### config.mk
export PLATFORM = ihp-sg13g2
export DESIGN_NAME = sync_fifo_flags
export DESIGN_NICKNAME = d
export VERILOG_FILES = /design/src/rtl/sync_fifo_flags.sv
export SDC_FILE = /design/constraint.sdc
export NUM_CORES = 1
export LEC_CHECK = 0
export ABC_CLOCK_PERIOD_IN_PS = 2100
export BUFFER_PORTS_ARGS = -buffer_cell sg13g2_buf_2
export CELL_PAD_IN_SITES_DETAIL_PLACEMENT = 1
export CELL_PAD_IN_SITES_GLOBAL_PLACEMENT = 2
export CORE_ASPECT_RATIO = 0.7
export CORE_UTILIZATION = 48
export DETAILED_ROUTE_END_ITERATION = 6
export PLACE_DENSITY = 0.89
export SLEW_MARGIN = 0
export SYNTH_ARGS = -nofsm -noshare
export SYNTH_HDL_FRONTEND = slang
export SYNTH_SLANG_ARGS = --single-unit
### constraint.sdc
create_clock -name Clk -period 2.1 [get_ports Clk]
set_input_delay 0.42 -clock Clk [delete_from_list [all_inputs] [get_ports Clk]]
set_output_delay 0.42 -clock Clk [all_outputs]
set_load 0.02 [all_outputs]
### src/rtl/sync_fifo_flags.sv
// Single-clock FIFO with programmable almost-full/almost-empty thresholds,
// occupancy count, sticky overflow/underflow flags and a selectable
// standard (registered) or first-word-fall-through read port.
module sync_fifo_flags #(
  parameter int data_Size     = 8,
  parameter int address_Size  = 5,
  parameter int AFULL_Thresh  = 28,
  parameter int AEMPTY_Thresh = 4,
  parameter int FWFT          = 0
) (
  input  logic                    Clk,
  input  logic                    Rst,
  input  logic [data_Size-1:0]    write_Data,
  input  logic                    w_Inc,
  input  logic                    r_Inc,
  input  logic                    clr_Err,
  output logic [data_Size-1:0]    read_Data,
  output logic                    read_Valid,
  output logic                    fifo_Full,
  output logic                    fifo_Empty,
  output logic                    fifo_AlmostFull,
  output logic                    fifo_AlmostEmpty,
  output logic [address_Size:0]   fill_Count,
  output logic                    overflow,
  output logic                    underflow
);

  localparam int AW    = address_Size;
  localparam int DEPTH = 1 << AW;

  localparam logic [AW:0] DEPTH_C  = (AW+1)'(DEPTH);
  localparam logic [AW:0] AFULL_C  = (AW+1)'(AFULL_Thresh);
  localparam logic [AW:0] AEMPTY_C = (AW+1)'(AEMPTY_Thresh);
  localparam logic [AW:0] PTR_ONE  = (AW+1)'(1);

  // Thresholds are fixed at build time, so a bad combination is caught
  // before any hardware is produced.
  generate
    if (AFULL_Thresh < 1 || AFULL_Thresh > DEPTH - 1 ||
        AEMPTY_Thresh < 0 || AEMPTY_Thresh > DEPTH - 2 ||
        AEMPTY_Thresh >= AFULL_Thresh) begin : g_bad_thresh
      $fatal(1, "sync_fifo_flags: illegal AFULL_Thresh/AEMPTY_Thresh");
    end
  endgenerate

  logic [data_Size-1:0] r_mem [DEPTH];
  logic [AW:0]          r_wptr;
  logic [AW:0]          r_rptr;
  logic                 r_overflow;
  logic                 r_underflow;

  logic [AW:0]          w_fill;
  logic                 w_full;
  logic                 w_empty;
  logic                 w_wr_ok;
  logic                 w_rd_ok;

  // Occupancy is the pointer distance; the extra pointer bit separates
  // full (distance DEPTH) from empty (distance 0). Everything here decodes
  // from registers, so flags move the cycle after the causing edge.
  assign w_fill  = r_wptr - r_rptr;
  assign w_full  = (w_fill == DEPTH_C);
  assign w_empty = (w_fill == '0);

  // Acceptance is judged on the pre-edge state: no full/empty bypass.
  assign w_wr_ok = w_Inc & ~w_full;
  assign w_rd_ok = r_Inc & ~w_empty;

  // Storage array: written on an accepted write only.
  // NOTE: the array has no reset; reset only clears the pointers, which
  // already marks every entry as invalid, and keeps it mappable to RAM.
  always_ff @(posedge Clk) begin
    if (w_wr_ok) r_mem[r_wptr[AW-1:0]] <= write_Data;
  end

  // Write/read pointers advance only on accepted requests.
  // NOTE: state registers use non-blocking assignments so every flop
  // samples pre-edge values, whatever order the blocks are evaluated in.
  always_ff @(posedge Clk or negedge Rst) begin
    if (!Rst) begin
      r_wptr <= '0;
      r_rptr <= '0;
    end else begin
      if (w_wr_ok) r_wptr <= r_wptr + PTR_ONE;
      if (w_rd_ok) r_rptr <= r_rptr + PTR_ONE;
    end
  end

  // Sticky error flags: a new error event takes priority over clr_Err.
  always_ff @(posedge Clk or negedge Rst) begin
    if (!Rst) begin
      r_overflow  <= 1'b0;
      r_underflow <= 1'b0;
    end else begin
      if (w_Inc && w_full)  r_overflow  <= 1'b1;
      else if (clr_Err)     r_overflow  <= 1'b0;
      if (r_Inc && w_empty) r_underflow <= 1'b1;
      else if (clr_Err)     r_underflow <= 1'b0;
    end
  end

  generate
    if (FWFT == 0) begin : g_std
      logic [data_Size-1:0] r_rdata;
      logic                 r_rvalid;

      // Registered read: data appears one cycle after an accepted read and
      // holds afterwards; read_Valid is a single-cycle pulse.
      always_ff @(posedge Clk or negedge Rst) begin
        if (!Rst) begin
          r_rdata  <= '0;
          r_rvalid <= 1'b0;
        end else begin
          r_rvalid <= w_rd_ok;
          if (w_rd_ok) r_rdata <= r_mem[r_rptr[AW-1:0]];
        end
      end

      assign read_Data  = r_rdata;
      assign read_Valid = r_rvalid;
    end else begin : g_fwft
      // Head word is always presented; r_Inc acknowledges it.
      assign read_Data  = r_mem[r_rptr[AW-1:0]];
      assign read_Valid = ~w_empty;
    end
  endgenerate

  assign fill_Count       = w_fill;
  assign fifo_Full        = w_full;
  assign fifo_Empty       = w_empty;
  assign fifo_AlmostFull  = (w_fill >= AFULL_C);
  assign fifo_AlmostEmpty = (w_fill <= AEMPTY_C);
  assign overflow         = r_overflow;
  assign underflow        = r_underflow;

endmodule

### ihp-sg13g2_excerpts/config.mk
# From ihp-sg13g2/config.mk (excerpt)
# A value set with ?= is a default, which the design's own settings replace.
export DONT_USE_CELLS += \
sg13g2_lgcp_1 \
sg13g2_sighold \
sg13g2_slgcp_1 \
sg13g2_dfrbp_2
export IO_PLACER_V ?= Metal2
export IO_PLACER_H ?= Metal3
export MIN_ROUTING_LAYER    ?= Metal2
export MAX_ROUTING_LAYER    ?= Metal5
### ihp-sg13g2_excerpts/tech.lef
# From ihp-sg13g2/lef/sg13g2_tech.lef (excerpt)
LAYER Metal1
  TYPE ROUTING ;
  DIRECTION HORIZONTAL ;
  PITCH 0.42 ;
  WIDTH 0.16 ;
END Metal1
LAYER Metal2
  TYPE ROUTING ;
  DIRECTION VERTICAL ;
  PITCH 0.48 ;
  WIDTH 0.20 ;
END Metal2
LAYER Metal3
  TYPE ROUTING ;
  DIRECTION HORIZONTAL ;
  PITCH 0.42 ;
  WIDTH 0.20 ;
END Metal3
LAYER Metal4
  TYPE ROUTING ;
  DIRECTION VERTICAL ;
  PITCH 0.48 ;
  WIDTH 0.20 ;
END Metal4
LAYER Metal5
  TYPE ROUTING ;
  DIRECTION HORIZONTAL ;
  PITCH 0.42 ;
  WIDTH 0.20 ;
END Metal5
# From ihp-sg13g2/lef/sg13g2_stdcell.lef (excerpt)
SITE CoreSite
  CLASS CORE ;
  SIZE 0.48 BY 3.78 ;
END CoreSite
### ihp-sg13g2_excerpts/setRC.tcl
# From ihp-sg13g2/setRC.tcl (excerpt)
# kohm/um and pF/um, for estimates until the routed wires are extracted.
set_layer_rc -layer Metal2 -resistance 2.53519E-03 -capacitance 1.69121E-04
set_layer_rc -layer Metal3 -resistance 1.54329E-03 -capacitance 1.82832E-04
set_layer_rc -layer Metal4 -resistance 6.31424E-04 -capacitance 1.66454E-04
set_layer_rc -layer Metal5 -resistance 6.84051E-04 -capacitance 8.57431E-05
set_wire_rc -signal -resistance 2.07259E-03 -capacitance 1.73072E-04
set_wire_rc -clock -resistance 2.48603E-03 -capacitance 1.44812E-04
### ihp-sg13g2_excerpts/cells.lib
/* Excerpt of the cell library that the flow read, with its values unchanged. It holds, for a
   selection of cell families, the type with the most instances after synthesis of run 1. Some cells
   of the worst setup path after synthesis of run 1 are included. Delay tables are given for some
   arcs of that path, cut to the rows and columns near its slews and loads. Other cells, attributes
   and tables are omitted. */
/* ihp-sg13g2/lib/sg13g2_stdcell_typ_1p20V_25C.lib */
library (sg13g2_stdcell_typ_1p20V_25C) {
  delay_model : table_lookup;
  capacitive_load_unit (1,pf);
  leakage_power_unit : "1pW";
  time_unit : "1ns";
  voltage_unit : "1V";
  nom_temperature : 25;
  nom_voltage : 1.2;
  operating_conditions (sg13g2_stdcell_typ_1p20V_25C) {
    process : 1;
    temperature : 25;
    voltage : 1.2;
  }
  lu_table_template (TIMING_DELAY_7x7ds1) {
    variable_1 : input_net_transition;
    variable_2 : total_output_net_capacitance;
  }
  cell (sg13g2_buf_1) {
    area : 7.2576;
    cell_leakage_power : 110.317;
    pin (X) {
      direction : "output";
      function : "A";
      timing () {
        related_pin : "A";
        timing_sense : positive_unate;
        timing_type : combinational;
        cell_rise (TIMING_DELAY_7x7ds1) {
          index_1 ("0.174, 0.3294");
          index_2 ("0.0648, 0.108");
          values ( \
            "0.286279, 0.406452", \
            "0.317797, 0.437829" \
          );
        }
      }
    }
    pin (A) {
      direction : "input";
      capacitance : 0.00226339;
      rise_capacitance : 0.00229273;
      fall_capacitance : 0.00223405;
    }
  }
  cell (sg13g2_dfrbpq_1) {
    area : 48.9888;
    cell_leakage_power : 510.516;
    pin (Q) {
      direction : "output";
      function : "IQ";
      timing () {
        related_pin : "CLK";
        timing_sense : non_unate;
        timing_type : rising_edge;
        cell_fall (TIMING_DELAY_7x7ds1) {
          index_1 ("0.0186, 0.0966, 0.174");
          index_2 ("0.001, 0.0234, 0.039");
          values ( \
            "0.154285, 0.209118, 0.243731", \
            "0.191894, 0.246853, 0.281603", \
            "0.217177, 0.272107, 0.306819" \
          );
        }
      }
    }
    pin (CLK) {
      direction : "input";
      capacitance : 0.00276968;
      rise_capacitance : 0.00296935;
      fall_capacitance : 0.00253673;
    }
    pin (D) {
      direction : "input";
      capacitance : 0.00141962;
      rise_capacitance : 0.00140953;
      fall_capacitance : 0.00142972;
    }
    pin (RESET_B) {
      direction : "input";
      capacitance : 0.00508666;
      rise_capacitance : 0.00509659;
      fall_capacitance : 0.00507838;
    }
    ff (IQ,IQN) {
      clear : "RESET_B'";
      clocked_on : "CLK";
      next_state : "D";
    }
  }
  cell (sg13g2_mux2_1) {
    area : 18.144;
    cell_leakage_power : 246.339;
    pin (X) {
      direction : "output";
      function : "(!S*A0)+(S*A1)";
    }
    pin (A0) {
      direction : "input";
      capacitance : 0.00278055;
      rise_capacitance : 0.00282301;
      fall_capacitance : 0.00273808;
    }
    pin (A1) {
      direction : "input";
      capacitance : 0.00288461;
      rise_capacitance : 0.0029269;
      fall_capacitance : 0.00284232;
    }
    pin (S) {
      direction : "input";
      capacitance : 0.00505031;
      rise_capacitance : 0.00509659;
      fall_capacitance : 0.00500403;
    }
  }
  cell (sg13g2_nand2_1) {
    area : 7.2576;
    pin (Y) {
      direction : "output";
      function : "!(A*B)";
      timing () {
        related_pin : "A";
        timing_sense : negative_unate;
        timing_type : combinational;
        cell_fall (TIMING_DELAY_7x7ds1) {
          index_1 ("0.174, 0.3294");
          index_2 ("0.001, 0.0234");
          values ( \
            "0.0657727, 0.201198", \
            "0.083334, 0.257155" \
          );
        }
      }
    }
    pin (A) {
      direction : "input";
      capacitance : 0.00288593;
      rise_capacitance : 0.00292764;
      fall_capacitance : 0.00284422;
    }
    pin (B) {
      direction : "input";
      capacitance : 0.00297812;
      rise_capacitance : 0.00309603;
      fall_capacitance : 0.0028602;
    }
  }
  cell (sg13g2_nor2_1) {
    area : 7.2576;
    cell_leakage_power : 82.9235;
    pin (Y) {
      direction : "output";
      function : "!(A+B)";
    }
    pin (A) {
      direction : "input";
      capacitance : 0.00304068;
      rise_capacitance : 0.00301218;
      fall_capacitance : 0.00306918;
    }
    pin (B) {
      direction : "input";
      capacitance : 0.00291906;
      rise_capacitance : 0.00299277;
      fall_capacitance : 0.00284534;
    }
  }
  cell (sg13g2_nor2b_1) {
    area : 9.072;
    pin (Y) {
      direction : "output";
      function : "!(A+!B_N)";
      timing () {
        related_pin : "A";
        timing_sense : negative_unate;
        timing_type : combinational;
        cell_rise (TIMING_DELAY_7x7ds1) {
          index_1 ("0.0186, 0.0966, 0.174");
          index_2 ("0.001, 0.0234, 0.039");
          values ( \
            "0.035322, 0.168088, 0.258256", \
            "0.0582541, 0.20336, 0.293643", \
            "0.0706163, 0.236802, 0.328509" \
          );
        }
      }
    }
    pin (A) {
      direction : "input";
      capacitance : 0.00292348;
      rise_capacitance : 0.00299738;
      fall_capacitance : 0.00284958;
    }
    pin (B_N) {
      direction : "input";
      capacitance : 0.00226593;
      rise_capacitance : 0.00229613;
      fall_capacitance : 0.00223574;
    }
  }
  cell (sg13g2_o21ai_1) {
    area : 9.072;
    cell_leakage_power : 126.64;
    pin (Y) {
      direction : "output";
      function : "!((A1+A2)*B1)";
    }
    pin (A1) {
      direction : "input";
      capacitance : 0.00337155;
      rise_capacitance : 0.00346418;
      fall_capacitance : 0.00327892;
    }
    pin (A2) {
      direction : "input";
      capacitance : 0.0033406;
      rise_capacitance : 0.00352754;
      fall_capacitance : 0.00315366;
    }
    pin (B1) {
      direction : "input";
      capacitance : 0.00320963;
      rise_capacitance : 0.00329962;
      fall_capacitance : 0.00311964;
    }
  }
}
# The excerpt's cells in the synthesized netlist of run 1
# synth_cell_usage
lib_cell	count	area_um2
dfrbpq_1	279	13667.9
mux2_1	274	4971.5
buf_1	55	399.2
o21ai_1	43	390.1
nor2_1	39	283.0
nand2_1	11	79.8
nor2b_1	8	72.6
other types (26)	211	4637.6
total	920	24501.6

# Slew, load and delay along the worst setup path after synthesis of run 1
# OpenSTA, ideal clock, no wires.
# synth_path_start
path_type	register to output
launch_clock_arrival_ns	0.0000
# synth_arcs
lib_cell	pins	edge_in_out	input_slew_ns	load_pF	arc_delay_ns	t_out_ns
dfrbpq_1	CLK to Q	rise to fall	0.0000	0.0053	0.1558	0.1558
buf_1	A to X	fall to fall	0.0268	0.0295	0.1250	0.2808
inv_1	A to Y	fall to rise	0.0979	0.0711	0.2621	0.5429
buf_1	A to X	rise to rise	0.2936	0.0687	0.3215	0.8644
a21oi_1	B1 to Y	rise to fall	0.2875	0.0028	0.0770	0.9414
nor2b_1	A to Y	fall to rise	0.0753	0.0259	0.2080	1.1494
nand2_1	A to Y	rise to fall	0.2290	0.0032	0.0863	1.2358
o21ai_1	A2 to Y	fall to rise	0.0653	0.0200	0.2132	1.4489
# synth_path_end
t_arrival_ns	1.4489
t_required_ns	1.6800
setup_slack_ns	0.2311

==> impl_metrics.py, run 1 <==
metrics = {
    "run_status": {
        "status": "finished, violations left",
        "failed_checks": "negative setup slack",
    },
    "setup_path": {
        "critPathCaptureType": "output port",
        "cp.arrival_ps": 1700,
        "regToRegStartpoint": "r_wptr[1]$_DFFE_PN0P_",
        "required_ps": 1680,
        "worstSetupStartpointType": "flop",
        "crit_slowest_cell": "sg13g2_dfrbpq_2",
        "rr_worst_depth": 21,
        "critical_path.cell_chain": "nand2b_1 > a221oi_1 > buf_2 > buf_1 > o21ai_1 > nand3_1 > nand3_1 > buf_8 > buf_16 > buf_16 > nor2_2 > buf_8",
        "cpPeakStageDelay_ps": 200,
        "crit_path_max_fanout": 5,
        "crit-reg2reg-capture": "overflow$_DFFE_PN0P_",
        "cpLargestDelayFamily": "buffers and inverters",
        "reg2reg_slack_ps": 20,
        "cp_num_buf_inv": 6,
        "timing_worst_setup_path_type": "flop to output port",
    },
    "global_routing": {
        "first_global_vias": 9157,
        "grt_antenna_before_repair": 0,
        "grt_pass1_wl_um": 71600,
        "overflow": 0,
        "globalRouteTotalUtil": 0.0915,
        "grt_max_degree": 9,
    },
    "pwr": {
        "fin_total_pwr_mw": 23.4,
        "power.density_nw_per_um2": 797,
        "cellLeakagePower_nw": 1380,
        "ir_worst_vdd_mv": 11.4,
    },
    "die": {
        "core-area_um2": 50000,
        "io_pins": 34,
        "floorplan.tapcells": 0,
        "dieArea_um2": 68300,
        "die_height_um": 224,
        "die_w_um": 305,
        "start_util": 0.490,
        "row_cnt": 49,
    },
    "layout": {
        "fin_nets": 1341,
        "antenna_cells_inserted": 0,
        "fillCellCount": 2819,
        "layout-drive-gt1-share": 0.117,
        "layout.cells.most_common_list": "274 x sg13g2_mux2_1, 274 x sg13g2_dfrbpq_1, 256 x sg13g2_tiehi",
        "area_growth_syn_to_layout_pct": 20.0,
        "fin_area_um2": 29400,
    },
    "synthesis": {
        "synth-seq-area-share": 0.558,
        "largest_family_of_logic_cells_by_synthesized_area": "multiplexers",
        "area_fraction_in_compound_gates_after_synthesis": 0.0239,
        "synthDistinctLibCells": 33,
        "synth.cell_area_um2": 24500,
        "synth_cells": 920,
        "share_of_the_synthesized_area_in_the_top_cell_type": 0.558,
        "xor_xnor_share_of_the_synthesized_area": 0.0118,
        "yosysWarnings": 1,
        "synth.ff_latch_count": 279,
        "synth_simple_gate_area_frac": 0.0318,
        "synth_area_per_cell_um2": 26.6,
        "post_synth_mux_area_share": 0.324,
        "postSynth.topFlopCell": "sg13g2_dfrbpq_1",
        "netlist_top_cells_area": "sg13g2_dfrbpq_1 56%, sg13g2_mux2_1 20%, sg13g2_mux4_1 12%",
        "yosysTopAreaCell": "sg13g2_dfrbpq_1",
    },
    "timing": {
        "worst-slew-pin-transition_ps": 422,
        "fin_skew_ps": 12.4,
        "final-hold-violation-count": 0,
        "slew_viol_final": 0,
        "max_frequency_mhz": 471,
        "setup-tns-final_ps": -22.8,
        "final.hold.worst_slack_ps": 297,
        "worst_case_setup_margin_in_the_final_layout_ps": -22.3,
        "fanout_violations": 0,
        "final-setup-viol-count": 2,
        "min_period_over_period": 1.01,
        "rsz_0062_raised_after_global_routing": "true",
        "timing.final.crit_period_ps": 2120,
        "timing.max_slew.rel_slack": 0.832,
    },
    "cts": {
        "clockBufferDepth": 3,
        "clk_latency_ps": 320,
        "cts_tree": "done",
        "cts-buffers-inserted": 44,
        "clockRootBuffer": "sg13g2_buf_8",
        "clock_sink_count": 279,
        "clk_transition_reported_paths_ps": 30,
        "number_of_h_tree_levels": 3,
    },
    "place": {
        "detailed_place_hpwl_um": 34700,
        "preCtsSetupSlack_ps": -104,
        "numPortBuffers": 33,
        "place_congestion": 0.455,
        "placed_cell_area_um2": 26700,
    },
    "route": {
        "detail_route.wirelength_um": 47800,
        "drt_iter0_markers": 268,
        "post_detailed_route_drc_marker_count": 0,
        "via_per_inst": 6.08,
        "route.detailed.wl_per_inst_um": 35.9,
        "vias": 8097,
        "ant_nets": 0,
        "drtPass1Iterations": 4,
    },
    "worst_hold_path": {
        "hp-class": "input port to flop",
        "hold_depth": 3,
        "min_to": "underflow$_DFFE_PN0P_",
        "min_from": "clr_Err",
    },
    "run": {
        "drv_cap": 0,
    },
}
[per-stage QoR]
stage	util	std cells
finish	0.588	1332
floorplan	-	1175
detailed placement	0.534	1239
CTS	0.581	1314
global route	0.588	1332
global placement	0.534	1238
[report_power, final]
group / total [mW] / internal [mW] / switching [mW]
sequential: 11.2 / 10.4 / 0.858
combinational: 7.53 / 4.40 / 3.14
clock: 4.68 / 3.07 / 1.61
[final cells by class]
class	count	area [um^2]	share of cell area
Sequential cell	279	13700	0.465
Multi-Input combinational cell	526	9620	0.327
Timing Repair Buffer	213	2160	0.0733
Clock buffer	49	2030	0.0689
Tie cell	256	1860	0.0632
Inverter	8	50.8	0.00173
Clock inverter	1	5.44	0.000185
[routing by layer]
layer   vias to the layer above  share of wire  wire, um  global-route usage
Metal5                        -        0.00025        12                   0
Metal4                        2         0.0093       445             0.00106
Metal3                       67           0.49     23400               0.164
Metal2                     3821           0.50     23900               0.205
Metal1                     4207              -         -                   -
[state kept, by name, summed over array words and instances (netlist names)]
signal	count
overflow	1
read_Data	8
r_rptr	6
read_Valid	1
r_mem	256
r_wptr	6
underflow	1
[cell families (layout without fill, tap and decap cells)]
family,Yosys count,after routing
multiplexers,352,352
flip-flops,279,279
buffers and inverters,114,271
AO/OA/AOI/OAI,62,62
XOR/XNOR,20,20
other,1,256
AND/OR/NAND/NOR,92,92
[timing repair]
item,CTS,global route
hold buffers,0,0
gates resized for setup,17,42
endpoints found under the setup margin,205,230
pin swaps,12,17
setup buffers,28,22
[synthesized netlist by cell type, types with 2 or more instances]
master / count
sg13g2_nand2_1: 11
sg13g2_nand2b_1: 6
sg13g2_or2_1: 5
sg13g2_mux2_1: 274
sg13g2_xor2_1: 5
sg13g2_buf_4: 34
sg13g2_mux4_1: 78
sg13g2_nand3_1: 8
sg13g2_dfrbpq_1: 279
sg13g2_o21ai_1: 43
sg13g2_buf_8: 9
sg13g2_a21o_1: 3
sg13g2_xnor2_1: 15
sg13g2_nor2_1: 39
sg13g2_a21oi_1: 13
sg13g2_buf_2: 8
sg13g2_and4_1: 2
sg13g2_inv_1: 7
sg13g2_buf_1: 55
sg13g2_nor3_1: 3
sg13g2_and2_1: 3
sg13g2_nor2b_1: 8
sg13g2_and3_1: 2
[worst max path at each step]
stage                          startpoint                       end  cells after the start
floorplan           r_rptr[3]$_DFFE_PN0P_           fifo_AlmostFull                      7
global placement    r_wptr[0]$_DFFE_PN0P_    r_mem[25][3]$_DFFE_PP_                      9
detailed placement  r_wptr[0]$_DFFE_PN0P_    r_mem[25][3]$_DFFE_PP_                     11
CTS                 r_rptr[0]$_DFFE_PN0P_  read_Data[1]$_DFFE_PN0P_                      7
global route        r_wptr[1]$_DFFE_PN0P_                 fifo_Full                     12
finish              r_wptr[1]$_DFFE_PN0P_                 fifo_Full                     12
[tightest hold or removal path, cell delays in order]
cell	delay, ps
sg13g2_buf_2	60
sg13g2_nor2b_1	30
sg13g2_a21o_1	70
Note: power is estimated with default switching activity, not from simulation.
==> run 2, diff against run 1 <==
--- a/config.mk
+++ b/config.mk
@@ -13,6 +13,8 @@
 export CORE_UTILIZATION = 48
 export DETAILED_ROUTE_END_ITERATION = 6
 export PLACE_DENSITY = 0.89
+export REMOVE_ABC_BUFFERS = 1
+export SKIP_CTS_REPAIR_TIMING = 1
 export SLEW_MARGIN = 0
 export SYNTH_ARGS = -nofsm -noshare
 export SYNTH_HDL_FRONTEND = slang
==> impl_metrics.py, run 2 (synthesis gave the netlist of run 1 again) <==
metrics = {
    "global_routing": {
        "grt.metal2_usage": 0.181,
        "gr-usage-metal3": 0.172,
        "overflow": 0,
        "globalRouteTotalUtil": 0.0884,
        "grt_max_degree": 9,
        "most_used_routing_layer_in_global_routing": "Metal2",
        "grt_pass1_wl_um": 69200,
        "metal4_usage": 0,
        "grt_antenna_before_repair": 0,
        "first_global_vias": 8998,
    },
    "layout": {
        "fillCellCount": 2811,
        "final_util": 0.577,
        "layout.cells.most_common_list": "274 x sg13g2_mux2_1, 273 x sg13g2_dfrbpq_1, 256 x sg13g2_tiehi",
        "largest_register_ff_count": 256,
        "most_common_cell_after_layout_fill_and_taps_aside": "sg13g2_mux2_1",
        "area_growth_syn_to_layout_pct": 17.6,
        "layout-drive-gt1-share": 0.115,
        "finalNonFillerCells": 1290,
        "fin_nets": 1299,
        "antenna_cells_inserted": 0,
    },
    "route": {
        "drt_iter0_markers": 255,
        "via_per_inst": 6.06,
        "vias": 7814,
        "route.detailed.wl_per_inst_um": 36.2,
        "drtPass1Iterations": 4,
        "ant_nets": 0,
        "post_detailed_route_drc_marker_count": 0,
        "detail_route.wirelength_um": 46700,
    },
    "place": {
        "numPlacedInstances": 1226,
        "preCtsSetupSlack_ps": 84.6,
        "numPortBuffers": 33,
        "detailed_place_hpwl_um": 34200,
        "place_congestion": 0.455,
    },
    "timing": {
        "final-hold-violation-count": 0,
        "rsz_0062_raised_after_global_routing": "true",
        "final-setup-viol-count": 2,
        "fin_skew_ps": 7.26,
        "worst_case_setup_margin_in_the_final_layout_ps": -36.2,
        "slew_viol_final": 0,
        "worst-slew-pin-transition_ps": 397,
        "min_period_over_period": 1.02,
        "fanout_violations": 0,
        "max_frequency_mhz": 468,
        "timing.final.crit_period_ps": 2140,
        "timing.max_slew.rel_slack": 0.842,
    },
    "setup_path": {
        "crit_path_max_fanout": 4,
        "cp_num_buf_inv": 3,
        "timing_worst_setup_path_type": "flop to output port",
        "crit_slowest_cell": "sg13g2_a221oi_1",
        "critPathMostFrequentCell": "sg13g2_nand2_2",
        "worstSetupStartpointType": "flop",
        "cpPeakStageDelay_ps": 240,
        "cp.arrival_ps": 1720,
        "critical_path.cell_chain": "nand2b_1 > a221oi_1 > buf_1 > o21ai_1 > buf_2 > nand2_2 > nand2_2 > xor2_1 > and3_1 > buf_8",
        "cpLargestDelayFamily": "compound AO/OA/AOI/OAI gates",
        "required_ps": 1680,
        "critPathCaptureType": "output port",
    },
    "pwr": {
        "fin_total_pwr_mw": 23.1,
        "power.density_nw_per_um2": 800,
        "cellLeakagePower_nw": 1430,
        "ir_worst_vdd_mv": 16.8,
    },
    "cts": {
        "clockRootBuffer": "sg13g2_buf_8",
        "cts_tree": "done",
        "number_of_h_tree_levels": 3,
        "cts-buffers-inserted": 44,
        "clock_sink_count": 279,
        "clk_transition_reported_paths_ps": 30,
        "clk_latency_ps": 310,
        "clockBufferDepth": 3,
    },
    "die": {
        "die_height_um": 224,
        "core-area_um2": 50000,
        "io_pins": 34,
        "floorplan.tapcells": 0,
        "start_util": 0.490,
        "dieArea_um2": 68300,
        "row_cnt": 49,
        "die_w_um": 305,
    },
    "run_status": {
        "failed_checks": "negative setup slack",
        "status": "finished, violations left",
    },
    "worst_hold_path": {
        "hp-class": "input port to flop",
    },
    "run": {
        "drv_cap": 0,
    },
}
-- run 2: worst register-to-register path, stage delays in order, from the launching register on --
cell             delay, ps
sg13g2_dfrbpq_2        190
sg13g2_nor2b_2         130
sg13g2_a221oi_1        130
sg13g2_buf_1           110
sg13g2_o21ai_1         170
sg13g2_or3_1           130
sg13g2_nand3_1         110
sg13g2_buf_8           110
sg13g2_buf_1           160
sg13g2_buf_2           160
sg13g2_o21ai_1         100
sg13g2_buf_2           210
sg13g2_mux2_1          210
-- run 2: power by group --
part           internal (mW)  total (mW)  switching [mW]
combinational           4.01        7.16            3.15
sequential              10.4        11.2           0.860
clock                   3.07        4.69            1.61
-- run 2: area by class of cell --
class | instances | area, um^2 | area share
Clock buffer | 49 | 2030 | 0.0703
Clock inverter | 1 | 5.44 | 0.000189
Inverter | 8 | 50.8 | 0.00176
Multi-Input combinational cell | 526 | 9620 | 0.334
Sequential cell | 279 | 13700 | 0.475
Tie cell | 256 | 1860 | 0.0645
Timing Repair Buffer | 171 | 1580 | 0.0548
-- run 2: metrics by stage --
stage          cell area (um^2)  setup TNS (ps)  hold slack (ps)
2_1_floorplan             25200         -771630              286
3_3_place_gp              26500               0              295
3_5_place_dp              26500               0              309
4_1_cts                   28500            -597              278
5_1_grt                   28800           -6350              273
6_report                  28800           -68.2              300
-- run 2: routing by layer --
layer,vias up,routed length (um)
Metal5,-,0
Metal4,0,117
Metal3,27,24400
Metal1,4114,-
Metal2,3673,22200
-- run 2: path summary, 6_finish.rpt --
kind / start / to / slack [ps] / cells after the start
setup / recovery: r_wptr[1]$_DFFE_PN0P_ / fifo_AlmostEmpty / -40 / 10
hold / removal: clr_Err / overflow$_DFFE_PN0P_ / 300 / 3
setup reg to reg: r_rptr[0]$_DFFE_PN0P_ / r_mem[9][7]$_DFFE_PP_ / 70 / 12
hold reg to reg: r_wptr[1]$_DFFE_PN0P_ / r_wptr[1]$_DFFE_PN0P_ / 310 / 1
max in group asynchronous: Rst / read_Data[4]$_DFFE_PN0P_ / 1400 / 2
min in group asynchronous: Rst / overflow$_DFFE_PN0P_ / 340 / 1
